[src/rtl/ctrl_pipe_regs.sv]
// Control-path pipeline registers (ID/EX, EX/MEM, MEM/WB) with per-stage strobes,
// EX-stage ALU control decode, MEM-stage branch resolution and a saturating squash counter.
module ctrl_pipe_regs #(
    parameter int          CNT_W       = 16,
    parameter logic [3:0]  ILLEGAL_ALU = 4'b1111
) (
    input  logic             clk,
    input  logic             rst,
    input  logic [1:0]       id_wb,
    input  logic [2:0]       id_m,
    input  logic [3:0]       id_ex,
    input  logic [5:0]       id_funct,
    input  logic             id_valid,
    input  logic             id_flush,
    input  logic             stall,
    input  logic             mem_zero,
    output logic             ex_regdst,
    output logic             ex_alusrc,
    output logic [3:0]       ex_alu_ctrl,
    output logic             ex_illegal,
    output logic             ex_valid,
    output logic             mem_branch,
    output logic             mem_memread,
    output logic             mem_memwrite,
    output logic             mem_valid,
    output logic             pcsrc,
    output logic             wb_regwrite,
    output logic             wb_memtoreg,
    output logic             wb_valid,
    output logic [CNT_W-1:0] squash_cnt
);

    localparam logic [CNT_W-1:0] CNT_MAX = '1;
    localparam logic [CNT_W-1:0] CNT_ONE = {{(CNT_W-1){1'b0}}, 1'b1};

    logic [1:0]       ex_wb_q, ex_wb_d;
    logic [2:0]       ex_m_q, ex_m_d;
    logic [3:0]       ex_ex_q, ex_ex_d;
    logic [5:0]       ex_funct_q, ex_funct_d;
    logic             ex_valid_q, ex_valid_d;
    logic [1:0]       mem_wb_q, mem_wb_d;
    logic [2:0]       mem_m_q, mem_m_d;
    logic             mem_valid_q, mem_valid_d;
    logic [1:0]       wb_wb_q, wb_wb_d;
    logic             wb_valid_q, wb_valid_d;
    logic [CNT_W-1:0] squash_cnt_q, squash_cnt_d;
    logic             pcsrc_s;
    logic [3:0]       alu_ctrl_s;
    logic             illegal_s;

    assign pcsrc_s = mem_m_q[2] & mem_valid_q & mem_zero;

    // ID/EX next state: a taken branch outranks flush/stall, which outrank an empty ID slot
    always_comb begin
        ex_wb_d    = 2'b00;
        ex_m_d     = 3'b000;
        ex_ex_d    = 4'b0000;
        ex_funct_d = 6'b000000;
        ex_valid_d = 1'b0;
        if (pcsrc_s) begin
            ex_valid_d = 1'b0;
        end else if (id_flush || stall) begin
            ex_valid_d = 1'b0;
        end else if (!id_valid) begin
            ex_valid_d = 1'b0;
        end else begin
            ex_wb_d    = id_wb;
            ex_m_d     = id_m;
            ex_ex_d    = id_ex;
            ex_funct_d = id_funct;
            ex_valid_d = 1'b1;
        end
    end

    // EX/MEM and MEM/WB next state; the taken branch itself still retires with zero WB bits
    always_comb begin
        mem_wb_d    = 2'b00;
        mem_m_d     = 3'b000;
        mem_valid_d = 1'b0;
        if (pcsrc_s) begin
            mem_valid_d = 1'b0;
        end else begin
            mem_wb_d    = ex_wb_q;
            mem_m_d     = ex_m_q;
            mem_valid_d = ex_valid_q;
        end
        wb_wb_d    = mem_wb_q;
        wb_valid_d = mem_valid_q;
    end

    // Saturating count of branch-squash cycles
    always_comb begin
        squash_cnt_d = squash_cnt_q;
        if (pcsrc_s && (squash_cnt_q != CNT_MAX)) begin
            squash_cnt_d = squash_cnt_q + CNT_ONE;
        end else begin
            squash_cnt_d = squash_cnt_q;
        end
    end

    // ALU control decode from the ID/EX ALUOp and funct fields, gated by EX valid
    always_comb begin
        alu_ctrl_s = 4'b0000;
        illegal_s  = 1'b0;
        if (ex_valid_q) begin
            case (ex_ex_q[2:1])
                2'b00:   alu_ctrl_s = 4'b0010;
                2'b01:   alu_ctrl_s = 4'b0110;
                2'b11:   alu_ctrl_s = 4'b0010;
                2'b10: begin
                    case (ex_funct_q)
                        6'b100000: alu_ctrl_s = 4'b0010;
                        6'b100010: alu_ctrl_s = 4'b0110;
                        6'b100100: alu_ctrl_s = 4'b0000;
                        6'b100101: alu_ctrl_s = 4'b0001;
                        6'b101010: alu_ctrl_s = 4'b0111;
                        default: begin
                            alu_ctrl_s = ILLEGAL_ALU;
                            illegal_s  = 1'b1;
                        end
                    endcase
                end
                default: alu_ctrl_s = 4'b0000;
            endcase
        end else begin
            alu_ctrl_s = 4'b0000;
            illegal_s  = 1'b0;
        end
    end

    // Stage registers and squash counter
    always_ff @(posedge clk or posedge rst) begin
        if (rst) begin
            ex_wb_q      <= 2'b00;
            ex_m_q       <= 3'b000;
            ex_ex_q      <= 4'b0000;
            ex_funct_q   <= 6'b000000;
            ex_valid_q   <= 1'b0;
            mem_wb_q     <= 2'b00;
            mem_m_q      <= 3'b000;
            mem_valid_q  <= 1'b0;
            wb_wb_q      <= 2'b00;
            wb_valid_q   <= 1'b0;
            squash_cnt_q <= '0;
        end else begin
            ex_wb_q      <= ex_wb_d;
            ex_m_q       <= ex_m_d;
            ex_ex_q      <= ex_ex_d;
            ex_funct_q   <= ex_funct_d;
            ex_valid_q   <= ex_valid_d;
            mem_wb_q     <= mem_wb_d;
            mem_m_q      <= mem_m_d;
            mem_valid_q  <= mem_valid_d;
            wb_wb_q      <= wb_wb_d;
            wb_valid_q   <= wb_valid_d;
            squash_cnt_q <= squash_cnt_d;
        end
    end

    assign ex_regdst    = ex_ex_q[3] & ex_valid_q;
    assign ex_alusrc    = ex_ex_q[0] & ex_valid_q;
    assign ex_alu_ctrl  = alu_ctrl_s;
    assign ex_illegal   = illegal_s;
    assign ex_valid     = ex_valid_q;
    assign mem_branch   = mem_m_q[2] & mem_valid_q;
    assign mem_memread  = mem_m_q[1] & mem_valid_q;
    assign mem_memwrite = mem_m_q[0] & mem_valid_q;
    assign mem_valid    = mem_valid_q;
    assign pcsrc        = pcsrc_s;
    assign wb_regwrite  = wb_wb_q[1] & wb_valid_q;
    assign wb_memtoreg  = wb_wb_q[0] & wb_valid_q;
    assign wb_valid     = wb_valid_q;
    assign squash_cnt   = squash_cnt_q;

endmodule

[config.mk]
export PLATFORM = ihp-sg13g2
export DESIGN_NAME = ctrl_pipe_regs
export DESIGN_NICKNAME = d
export VERILOG_FILES = /design/src/rtl/ctrl_pipe_regs.sv
export SDC_FILE = /design/constraint.sdc
export NUM_CORES = 1
export LEC_CHECK = 0
export ABC_AREA = 1
export BUFFER_PORTS_ARGS = -buffer_cell sg13g2_buf_4
export CORE_MARGIN = 17
export CORE_UTILIZATION = 47
export CTS_CLUSTER_SIZE = 5
export DETAILED_ROUTE_END_ITERATION = 10
export GPL_TIMING_DRIVEN = 0
export PLACE_DENSITY_LB_ADDON = 0.3
export SLEW_MARGIN = 20
export SYNTH_ARGS = -nofsm -noshare
export SYNTH_HDL_FRONTEND = slang
export SYNTH_SLANG_ARGS = --single-unit
[constraint.sdc]
create_clock -name clk -period 1.5 [get_ports clk]
set_input_delay 0.15 -clock clk [delete_from_list [all_inputs] [get_ports clk]]
set_output_delay 0.15 -clock clk [all_outputs]
set_load 0.1 [all_outputs]
[ihp-sg13g2_excerpts/config.mk]
# From ihp-sg13g2/config.mk (excerpt)
# The design's config.mk overrides what is set with ?=.
export DONT_USE_CELLS += \
sg13g2_lgcp_1 \
sg13g2_sighold \
sg13g2_slgcp_1 \
sg13g2_dfrbp_2
export IO_PLACER_V ?= Metal2
export IO_PLACER_H ?= Metal3
export MIN_ROUTING_LAYER    ?= Metal2
export MAX_ROUTING_LAYER    ?= Metal5
[ihp-sg13g2_excerpts/tech.lef]
# From ihp-sg13g2/lef/sg13g2_tech.lef (excerpt)
LAYER Metal2
  TYPE ROUTING ;
  DIRECTION VERTICAL ;
  PITCH 0.48 ;
  WIDTH 0.20 ;
END Metal2
LAYER Metal3
  TYPE ROUTING ;
  DIRECTION HORIZONTAL ;
  PITCH 0.42 ;
  WIDTH 0.20 ;
END Metal3
LAYER Metal4
  TYPE ROUTING ;
  DIRECTION VERTICAL ;
  PITCH 0.48 ;
  WIDTH 0.20 ;
END Metal4
LAYER Metal5
  TYPE ROUTING ;
  DIRECTION HORIZONTAL ;
  PITCH 0.42 ;
  WIDTH 0.20 ;
END Metal5
# From ihp-sg13g2/lef/sg13g2_stdcell.lef (excerpt)
SITE CoreSite
  CLASS CORE ;
  SIZE 0.48 BY 3.78 ;
END CoreSite
[ihp-sg13g2_excerpts/setRC.tcl]
# From ihp-sg13g2/setRC.tcl (excerpt)
# Resistance in kohm and capacitance in pF, per um of wire. Final timing uses extracted values instead.
set_layer_rc -layer Metal2 -resistance 2.53519E-03 -capacitance 1.69121E-04
set_layer_rc -layer Metal3 -resistance 1.54329E-03 -capacitance 1.82832E-04
set_layer_rc -layer Metal4 -resistance 6.31424E-04 -capacitance 1.66454E-04
set_layer_rc -layer Metal5 -resistance 6.84051E-04 -capacitance 8.57431E-05
set_wire_rc -signal -resistance 2.07259E-03 -capacitance 1.73072E-04
set_wire_rc -clock -resistance 2.48603E-03 -capacitance 1.44812E-04
[ihp-sg13g2_excerpts/cells.lib]
/* An excerpt, not the whole library; the values are those that the flow read. Cells: for some kinds
   of gate, the type with the most instances after synthesis. Some cells of the worst setup path
   after layout are included. Some of that path's arcs have their delay table, in full. Everything
   else is left out. */
/* ihp-sg13g2/lib/sg13g2_stdcell_typ_1p20V_25C.lib */
library (sg13g2_stdcell_typ_1p20V_25C) {
  delay_model : table_lookup;
  capacitive_load_unit (1,pf);
  leakage_power_unit : "1pW";
  time_unit : "1ns";
  voltage_unit : "1V";
  nom_temperature : 25;
  nom_voltage : 1.2;
  operating_conditions (sg13g2_stdcell_typ_1p20V_25C) {
    process : 1;
    temperature : 25;
    voltage : 1.2;
  }
  lu_table_template (TIMING_DELAY_7x7ds1) {
    variable_1 : input_net_transition;
    variable_2 : total_output_net_capacitance;
  }
  cell (sg13g2_dfrbpq_1) {
    area : 48.9888;
    cell_leakage_power : 510.516;
    pin (Q) {
      direction : "output";
      function : "IQ";
    }
    pin (CLK) {
      direction : "input";
      capacitance : 0.00276968;
    }
    pin (D) {
      direction : "input";
      capacitance : 0.00141962;
    }
    pin (RESET_B) {
      direction : "input";
      capacitance : 0.00508666;
    }
    ff (IQ,IQN) {
      clear : "RESET_B'";
      clocked_on : "CLK";
      next_state : "D";
    }
  }
  cell (sg13g2_inv_1) {
    area : 5.4432;
    cell_leakage_power : 63.0032;
    pin (Y) {
      direction : "output";
      function : "!(A)";
    }
    pin (A) {
      direction : "input";
      capacitance : 0.00286745;
    }
  }
  cell (sg13g2_inv_4) {
    area : 10.8864;
    pin (Y) {
      direction : "output";
      function : "!(A)";
      timing () {
        related_pin : "A";
        timing_sense : negative_unate;
        timing_type : combinational;
        cell_fall (TIMING_DELAY_7x7ds1) {
          index_1 ("0.0186, 0.0966, 0.174, 0.3294, 0.6408, 1.263, 2.5074");
          index_2 ("0.001, 0.0936, 0.156, 0.2592, 0.432, 0.72, 1.2");
          values ( \
            "0.0162646, 0.0721143, 0.106943, 0.164463, 0.260761, 0.421334, 0.688736", \
            "0.0319803, 0.117677, 0.155566, 0.214491, 0.310953, 0.471342, 0.73874", \
            "0.0399339, 0.151627, 0.196367, 0.260684, 0.359729, 0.520436, 0.787565", \
            "0.0498548, 0.202455, 0.260076, 0.338028, 0.4494, 0.616963, 0.884761", \
            "0.0632911, 0.277363, 0.355427, 0.458509, 0.59727, 0.791468, 1.07765", \
            "0.0809626, 0.381209, 0.492814, 0.63427, 0.822692, 1.06998, 1.41155", \
            "0.10351, 0.516585, 0.67809, 0.883321, 1.14304, 1.48649, 1.93155" \
          );
        }
      }
    }
    pin (A) {
      direction : "input";
      capacitance : 0.0112211;
    }
  }
  cell (sg13g2_nand2_1) {
    area : 7.2576;
    cell_leakage_power : 81.2456;
    pin (Y) {
      direction : "output";
      function : "!(A*B)";
    }
    pin (A) {
      direction : "input";
      capacitance : 0.00288593;
    }
    pin (B) {
      direction : "input";
      capacitance : 0.00297812;
    }
  }
  cell (sg13g2_nand4_1) {
    area : 10.8864;
    pin (Y) {
      direction : "output";
      function : "!(A*B*C*D)";
      timing () {
        related_pin : "A";
        timing_sense : negative_unate;
        timing_type : combinational;
        cell_fall (TIMING_DELAY_7x7ds1) {
          index_1 ("0.0186, 0.0966, 0.174, 0.3294, 0.6408, 1.263, 2.5074");
          index_2 ("0.001, 0.0234, 0.039, 0.0648, 0.108, 0.18, 0.3");
          values ( \
            "0.0571422, 0.23621, 0.358715, 0.560983, 0.899797, 1.46363, 2.40448", \
            "0.0832838, 0.269501, 0.392465, 0.595222, 0.934148, 1.49842, 2.43911", \
            "0.101703, 0.302745, 0.426483, 0.629321, 0.968394, 1.53301, 2.47339", \
            "0.128065, 0.362824, 0.492718, 0.69756, 1.03638, 1.60097, 2.54196", \
            "0.166688, 0.458366, 0.607765, 0.829731, 1.17673, 1.74079, 2.68016", \
            "0.222943, 0.598115, 0.783269, 1.04512, 1.43144, 2.02012, 2.9652", \
            "0.306275, 0.798252, 1.03454, 1.36326, 1.83016, 2.50546, 3.51282" \
          );
        }
      }
    }
    pin (A) {
      direction : "input";
      capacitance : 0.00287103;
    }
    pin (B) {
      direction : "input";
      capacitance : 0.00301034;
    }
    pin (C) {
      direction : "input";
      capacitance : 0.00302907;
    }
    pin (D) {
      direction : "input";
      capacitance : 0.00299934;
    }
  }
  cell (sg13g2_nor2b_1) {
    area : 9.072;
    cell_leakage_power : 130.258;
    pin (Y) {
      direction : "output";
      function : "!(A+!B_N)";
      timing () {
        related_pin : "A";
        timing_sense : negative_unate;
        timing_type : combinational;
        cell_fall (TIMING_DELAY_7x7ds1) {
          index_1 ("0.0186, 0.0966, 0.174, 0.3294, 0.6408, 1.263, 2.5074");
          index_2 ("0.001, 0.0234, 0.039, 0.0648, 0.108, 0.18, 0.3");
          values ( \
            "0.0218649, 0.0737125, 0.108211, 0.165156, 0.260477, 0.419347, 0.684112", \
            "0.0430792, 0.119788, 0.157283, 0.215415, 0.310776, 0.469645, 0.734273", \
            "0.0544813, 0.15415, 0.198173, 0.261727, 0.359744, 0.518857, 0.783385", \
            "0.0687593, 0.205549, 0.262289, 0.339516, 0.449647, 0.615229, 0.880707", \
            "0.0872191, 0.280762, 0.358065, 0.460062, 0.597672, 0.79008, 1.07372", \
            "0.108967, 0.384378, 0.495463, 0.635317, 0.822715, 1.06855, 1.40809", \
            "0.130693, 0.515384, 0.677396, 0.882971, 1.1426, 1.48354, 1.92662" \
          );
        }
      }
    }
    pin (A) {
      direction : "input";
      capacitance : 0.00292348;
    }
    pin (B_N) {
      direction : "input";
      capacitance : 0.00226593;
    }
  }
  cell (sg13g2_o21ai_1) {
    area : 9.072;
    cell_leakage_power : 126.64;
    pin (Y) {
      direction : "output";
      function : "!((A1+A2)*B1)";
    }
    pin (A1) {
      direction : "input";
      capacitance : 0.00337155;
    }
    pin (A2) {
      direction : "input";
      capacitance : 0.0033406;
    }
    pin (B1) {
      direction : "input";
      capacitance : 0.00320963;
    }
  }
}
# After elaboration in Yosys (flattened, before gate mapping)
# Cells that the tools add are included.
classes:
  n_addsub: 1
  eq_ne: 9
  muxes: 24
  bitwise: 8
  reduce_logical: 5
op_table:
  columns: ["cell", "n"]
  rows:
  - ["equality test 6 bit (second input constant)", 5]
  - ["one-hot mux 4 bit (5 select lines)", 1]
  - ["2-to-1 mux 6 bit", 3]
  - ["adder 16 x 1 -> 16 bit (second input constant)", 1]
  - ["2-to-1 mux 4 bit", 4]
  - ["inequality test 16 bit (second input constant)", 1]
  - ["2-to-1 mux 3 bit", 4]
  - ["one-hot mux 4 bit (3 select lines)", 1]
  - ["bitwise AND 1 bit", 8]
  - ["2-to-1 mux 2 bit", 4]
  - ["2-to-1 mux 1 bit", 7]
  - ["OR reduction 5 bit", 1]
  - ["equality test 2 bit (second input constant)", 2]
  - ["equality test 2 x 1 -> 1 bit (second input constant)", 1]
  - ["zero test 2 bit", 1]
  - ["OR reduction 2 bit", 1]
  - ["logical AND 1 bit", 1]
  - ["logical OR 1 bit", 1]
word_totals:
  regBits: 41
  input_bits: 21
  out_inout_bits: 32
  wordCells: 58

# Logic depth before layout (Yosys ltp)
logic_depth:
  word_depth: 5
  ltp_mapped: 11
  depth_no_buf: 10

# Least setup slack after synthesis
# No wires, ideal clock.
synth_path:
  path_type: "register to register"
  startpoint: "register mem_valid_q, in the netlist mem_valid"
  endpoint: "register squash_cnt_q[14], in the netlist squash_cnt[14]"
  setup_time_ns: 0.122
  t_arrival_ns: 1.951
  required_time_ns: 1.378
  slack_ns: -0.572
  path_stages_with_launch: 9
  path_buffers: 1
  period_less_slack_ns: 2.072
  cell_sequence: "dfrbpq_1 nand2_1 inv_1 nand2_1 inv_1 buf_1 nand3_1 nor3_1 nor2b_1"
synth_between:
  elab_chain_len: 3
synth_rtl:
  columns: ["element", "line_no", "rtl"]
  rows:
  - ["start, declared", "43", "logic mem_valid_q, mem_valid_d;"]
  - ["start signal, assigned", "153", "mem_valid_q <= mem_valid_d;"]
  - ["bitwise AND 1 bit", null, null]
  - ["named net mem_branch", "22", "output logic mem_branch,"]
  - ["bitwise AND 1 bit", "51", "assign pcsrc_s = mem_m_q[2] & mem_valid_q & mem_zero;"]
  - ["named net pcsrc", "26", "output logic pcsrc,"]
  - ["logical AND 1 bit", "94", "if (pcsrc_s && (squash_cnt_q != CNT_MAX)) begin"]
  - ["end signal, assigned", "156", "squash_cnt_q <= squash_cnt_d;"]
  - ["end, declared", "46", "logic [CNT_W-1:0] squash_cnt_q, squash_cnt_d;"]
# The timed path passes the listed nets, and every way through them passes these cells.
# A chain may end at the register's enable or synchronous reset.

# Worst setup path in the final report
layout_path:
  startpoint: "register squash_cnt_q[2], in the netlist squash_cnt[2]"
  endpoint: "register squash_cnt_q[14], in the netlist squash_cnt[14]"
layout_between:
  elab_chain_len: 2
  elab_cells_between_ends: 3
  classes_between: "add/sub: 1; eq/ne: 1; reduce/logical: 1"
layout_rtl:
  columns: ["element"]
  rows:
  - ["branches (longest 2 deep; another with adder 16 x 1 -> 16 bit)"]
# Several ways; the timed one is not identified.

# The excerpt's cells in the synthesized netlist
synth_cell_usage:
  columns: ["lib_cell", "n", "total_area_um2"]
  rows:
  - ["dfrbpq_1", 41, 2008.5]
  - ["nand2_1", 25, 181.4]
  - ["inv_1", 24, 130.6]
  - ["nor2b_1", 23, 208.7]
  - ["o21ai_1", 14, 127.0]
  - ["nand4_1", 1, 10.9]
  - ["types not in the excerpt (15)", 49, 547.9]
  - ["all cells", 177, 3215.1]

# Worst setup path after layout, arc by arc
# Extracted parasitics: loads include the wires, and delays are computed at the effective capacitance, not at the whole load.
layout_launch:
  path_type: "register to register"
  launch_clock_arrival_ns: 0.2249
layout_arcs:
  columns: ["lib_cell", "arc", "edge_in_out", "input_wire_delay_ns", "input_transition_ns", "load_cap_pF", "arc_delay_ns", "out_arrival_ns"]
  rows:
  - ["dfrbpq_2", "CLK -> Q", "rise -> rise", 0.0000, 0.0448, 0.0200, 0.2097, 0.4346]
  - ["inv_4", "A -> Y", "rise -> fall", 0.0002, 0.0528, 0.0179, 0.0357, 0.4705]
  - ["nor3_2", "B -> Y", "fall -> rise", 0.0002, 0.0247, 0.0112, 0.1124, 0.5831]
  - ["nand4_1", "A -> Y", "rise -> fall", 0.0002, 0.1051, 0.0102, 0.1628, 0.7460]
  - ["nor3_2", "C -> Y", "fall -> rise", 0.0001, 0.1503, 0.0088, 0.1178, 0.8639]
  - ["nand3_1", "A -> Y", "rise -> fall", 0.0002, 0.1068, 0.0102, 0.1333, 0.9973]
  - ["nor3_2", "C -> Y", "fall -> rise", 0.0001, 0.1144, 0.0113, 0.1218, 1.1192]
  - ["buf_2", "A -> X", "rise -> rise", 0.0001, 0.1151, 0.0125, 0.1173, 1.2366]
  - ["nand3_1", "A -> Y", "rise -> fall", 0.0002, 0.0396, 0.0139, 0.1313, 1.3680]
  - ["nor3_1", "C -> Y", "fall -> rise", 0.0001, 0.1463, 0.0034, 0.1134, 1.4814]
  - ["nor2b_1", "A -> Y", "rise -> fall", 0.0000, 0.1015, 0.0020, 0.0474, 1.5289]
layout_capture:
  t_arrival_ns: 1.5289
  required_time_ns: 1.6114
  slack_ns: 0.0825

==> summary.txt <==
Floorplan
  – Number of I/O pins: 53
  – Die Height: 117 um
  – Starting density of the core: 49.3%
  – Well-Tap Cells: 0
  – Die X: 117 um
  – Core area: 0.00652 mm^2
  – Row Count: 21
  – Die area: 0.0136 mm^2

Timing
  – Setup violators final: 0
  – Slew @ Worst Pin: 0.240 ns
  – Max Slew Vio Count: 0
  – Final setup TNS: 0 ns
  – Tcrit/Tclk final: 94.5%
  – Final min period: 1.42 ns
  – Clk_skew: 0.00475 ns
  – Slew HR: 90.4%
  – RSZ-0062 raised after global routing: true
  – Peak Freq: 705 MHz
  – WHS: 0.0693 ns
  – Endpoints failing hold: 0
  – Pins over their fanout limit: 0
  – Worst Setup Slack, final: 0.0825 ns

Setup path
  – CP required: 1.61 ns
  – Setup crit end kind: register
  – Startpoint Class: register
  – WP data arrival: 1.53 ns
  – Worst-path fanout max: 4
  – Crit path kind: reg -> reg

GRT
  – Initial antenna violation count: 0
  – GRT Residual Overflow: 0
  – Vias in the first global route: 1451
  – Largest net degree at the start of global routing: 9
  – Overall Global Routing Usage: 6.28%
  – First-pass GRT wire length: 9.35 mm

Cells and area
  – Area delta synth->final: 40.3%
  – Most common cell after layout, fill and taps aside: buf_4
  – Ant diodes: 0
  – Nets: 296
  – Share of layout cells above drive strength 1: 32.9%
  – Leading cell types in the layout, fill and taps excluded: buf_4, dfrbpq_1, buf_1

Place
  – Dpl hpwl: 4.29 mm
  – Placer Congestion: 0.521
  – DP Worst Slack: -0.365 ns
  – Port bufs: 52

Detailed routing
  – DRC Markers: 0
  – Via/cell ratio: 4.91
  – DRT antenna net count: 0
  – Via count: 1376
  – Routed WL: 5.92 mm
  – First-pass iteration count of the detailed router: 4
  – Wirelength per Cell: 21.1 um
  – Iter 0 DRT Violations: 54

Yosys
  – Synth Register Bits: 41
  – Ys Warns: 1
  – Sequential area share after synthesis: 62.5%
  – Syn Nets: 198
  – Syn avg cell area: 18.2 um^2
  – Cell Area, Synth: 0.00322 mm^2
  – Cells after Synth: 177
  – Post-synthesis cell type count: 21

Power and ir drop
  – Pwr Total: 2.11 mW
  – Pleak: 161 nW
  – Power per cell area: 467 mW/mm^2
  – Worst IR drop on VDD: 3130 uV

Clocking
  – CTS tree: built
  – H-tree depth: 3
  – Worst-path clk slew: 0.04 ns
  – Clock Tree Buf Depth: 2
  – Clock Latency Late Sink: 0.22 ns
  – Hold buffers post-CTS: 0
  – Clk root buf: buf_4
  – CTS sink count: 41
  – Cts bufs inserted: 9

Job
  – Max cap viols: 0

Hold path
  – Worst Hold Class: in -> reg

Outcome
  – Status: completed
[final timing paths]
check / from / to / slack (ns) / cells after the start
setup reg to reg: squash_cnt[2] / squash_cnt[14] / 0.08 / 10
setup / recovery: squash_cnt[2] / squash_cnt[14] / 0.08 / 10
hold / removal: id_m[0] / ex_m_q[0] / 0.07 / 2
min in group asynchronous: rst / squash_cnt[13] / 0.30 / 3
hold reg to reg: mem_wb_q[0] / wb_wb_q[0] / 0.20 / 0
max in group asynchronous: rst / squash_cnt[5] / 0.89 / 4
[critical path, cell delays in order (launching register included)]
cell and delay, ns:
dfrbpq_2 0.21, inv_4 0.04, nor3_2 0.11, nand4_1 0.16, nor3_2 0.12, nand3_1 0.13
nor3_2 0.12, buf_2 0.12, nand3_1 0.13, nor3_1 0.11, nor2b_1 0.05
[flip-flops by register name, summed over array words and instances (netlist names)]
name and cells:
ex_wb_q 2, ex_m_q 3, wb_wb_q 2, ex_funct_q 6, squash_cnt 16, ex_valid 1, mem_valid 1, mem_m_q 3
mem_wb_q 2, ex_ex_q 4, wb_valid 1
[metal layers]
| layer | routed length [um] | part of all wire (%) | track usage [%] |
|---|---|---|---|
| Metal5 | 0 | 0 | 0 |
| Metal4 | 110 | 1.9 | 0 |
| Metal3 | 2520 | 42 | 9.48 |
| Metal2 | 3290 | 56 | 16.6 |
[cell usage after synthesis]
cell type / number / area share (%)
nor4_1: 1 / 0.34
o21ai_1: 14 / 4.0
a21oi_1: 5 / 1.4
buf_8: 2 / 1.5
inv_1: 24 / 4.1
nor3_2: 3 / 1.5
and3_1: 1 / 0.40
nor2_1: 8 / 1.8
dfrbpq_1: 41 / 62
nor3_1: 3 / 0.85
buf_1: 3 / 0.68
nor2b_1: 23 / 6.5
nand2_2: 3 / 1.0
nand2b_1: 3 / 0.85
a22oi_1: 1 / 0.34
nand4_1: 1 / 0.34
xnor2_1: 9 / 4.1
nand2_1: 25 / 5.6
nand3_1: 4 / 1.1
xor2_1: 2 / 0.90
and2_1: 1 / 0.28
[area by class of cell]
| class | instances | area, um^2 |
|---|---|---|
| Multi-Input combinational cell | 107 | 1030 |
| Timing Repair Buffer | 87 | 1080 |
| Buffer | 5 | 72.6 |
| Fill cell | 300 | 2000 |
| Clock buffer | 9 | 131 |
| Sequential cell | 41 | 2020 |
| Inverter | 24 | 140 |
| Clock inverter | 7 | 38.1 |
[logic make-up after synthesis]
family | share of synthesized area, %
compound gates | 5.70
xor+xnor | 4.97
flops | 62.5
simple gates | 20.7
buf+inv | 6.21
[report_power, final]
part	internal (mW)	switching [mW]	total, mW
Combinational	0.0556	0.0708	0.126
Clock	0.234	0.241	0.475
Sequential	1.50	0.00744	1.50
[through the flow]
stage	util [%]	instance area [um^2]	cells
final	69.2	4510	280
after global routing	69.2	4510	280
after CTS	67.9	4430	277
after detailed placement	62.6	4080	240
after global placement	61.3	4000	229
after floorplan	-	3240	177
[repair_timing]
action / CTS / global route
setup endpoints to repair: 15 / 17
setup buffers: 25 / 6
pin swaps: 9 / 11
resized for setup: 6 / 11
Power figures use the tool's default switching activity.
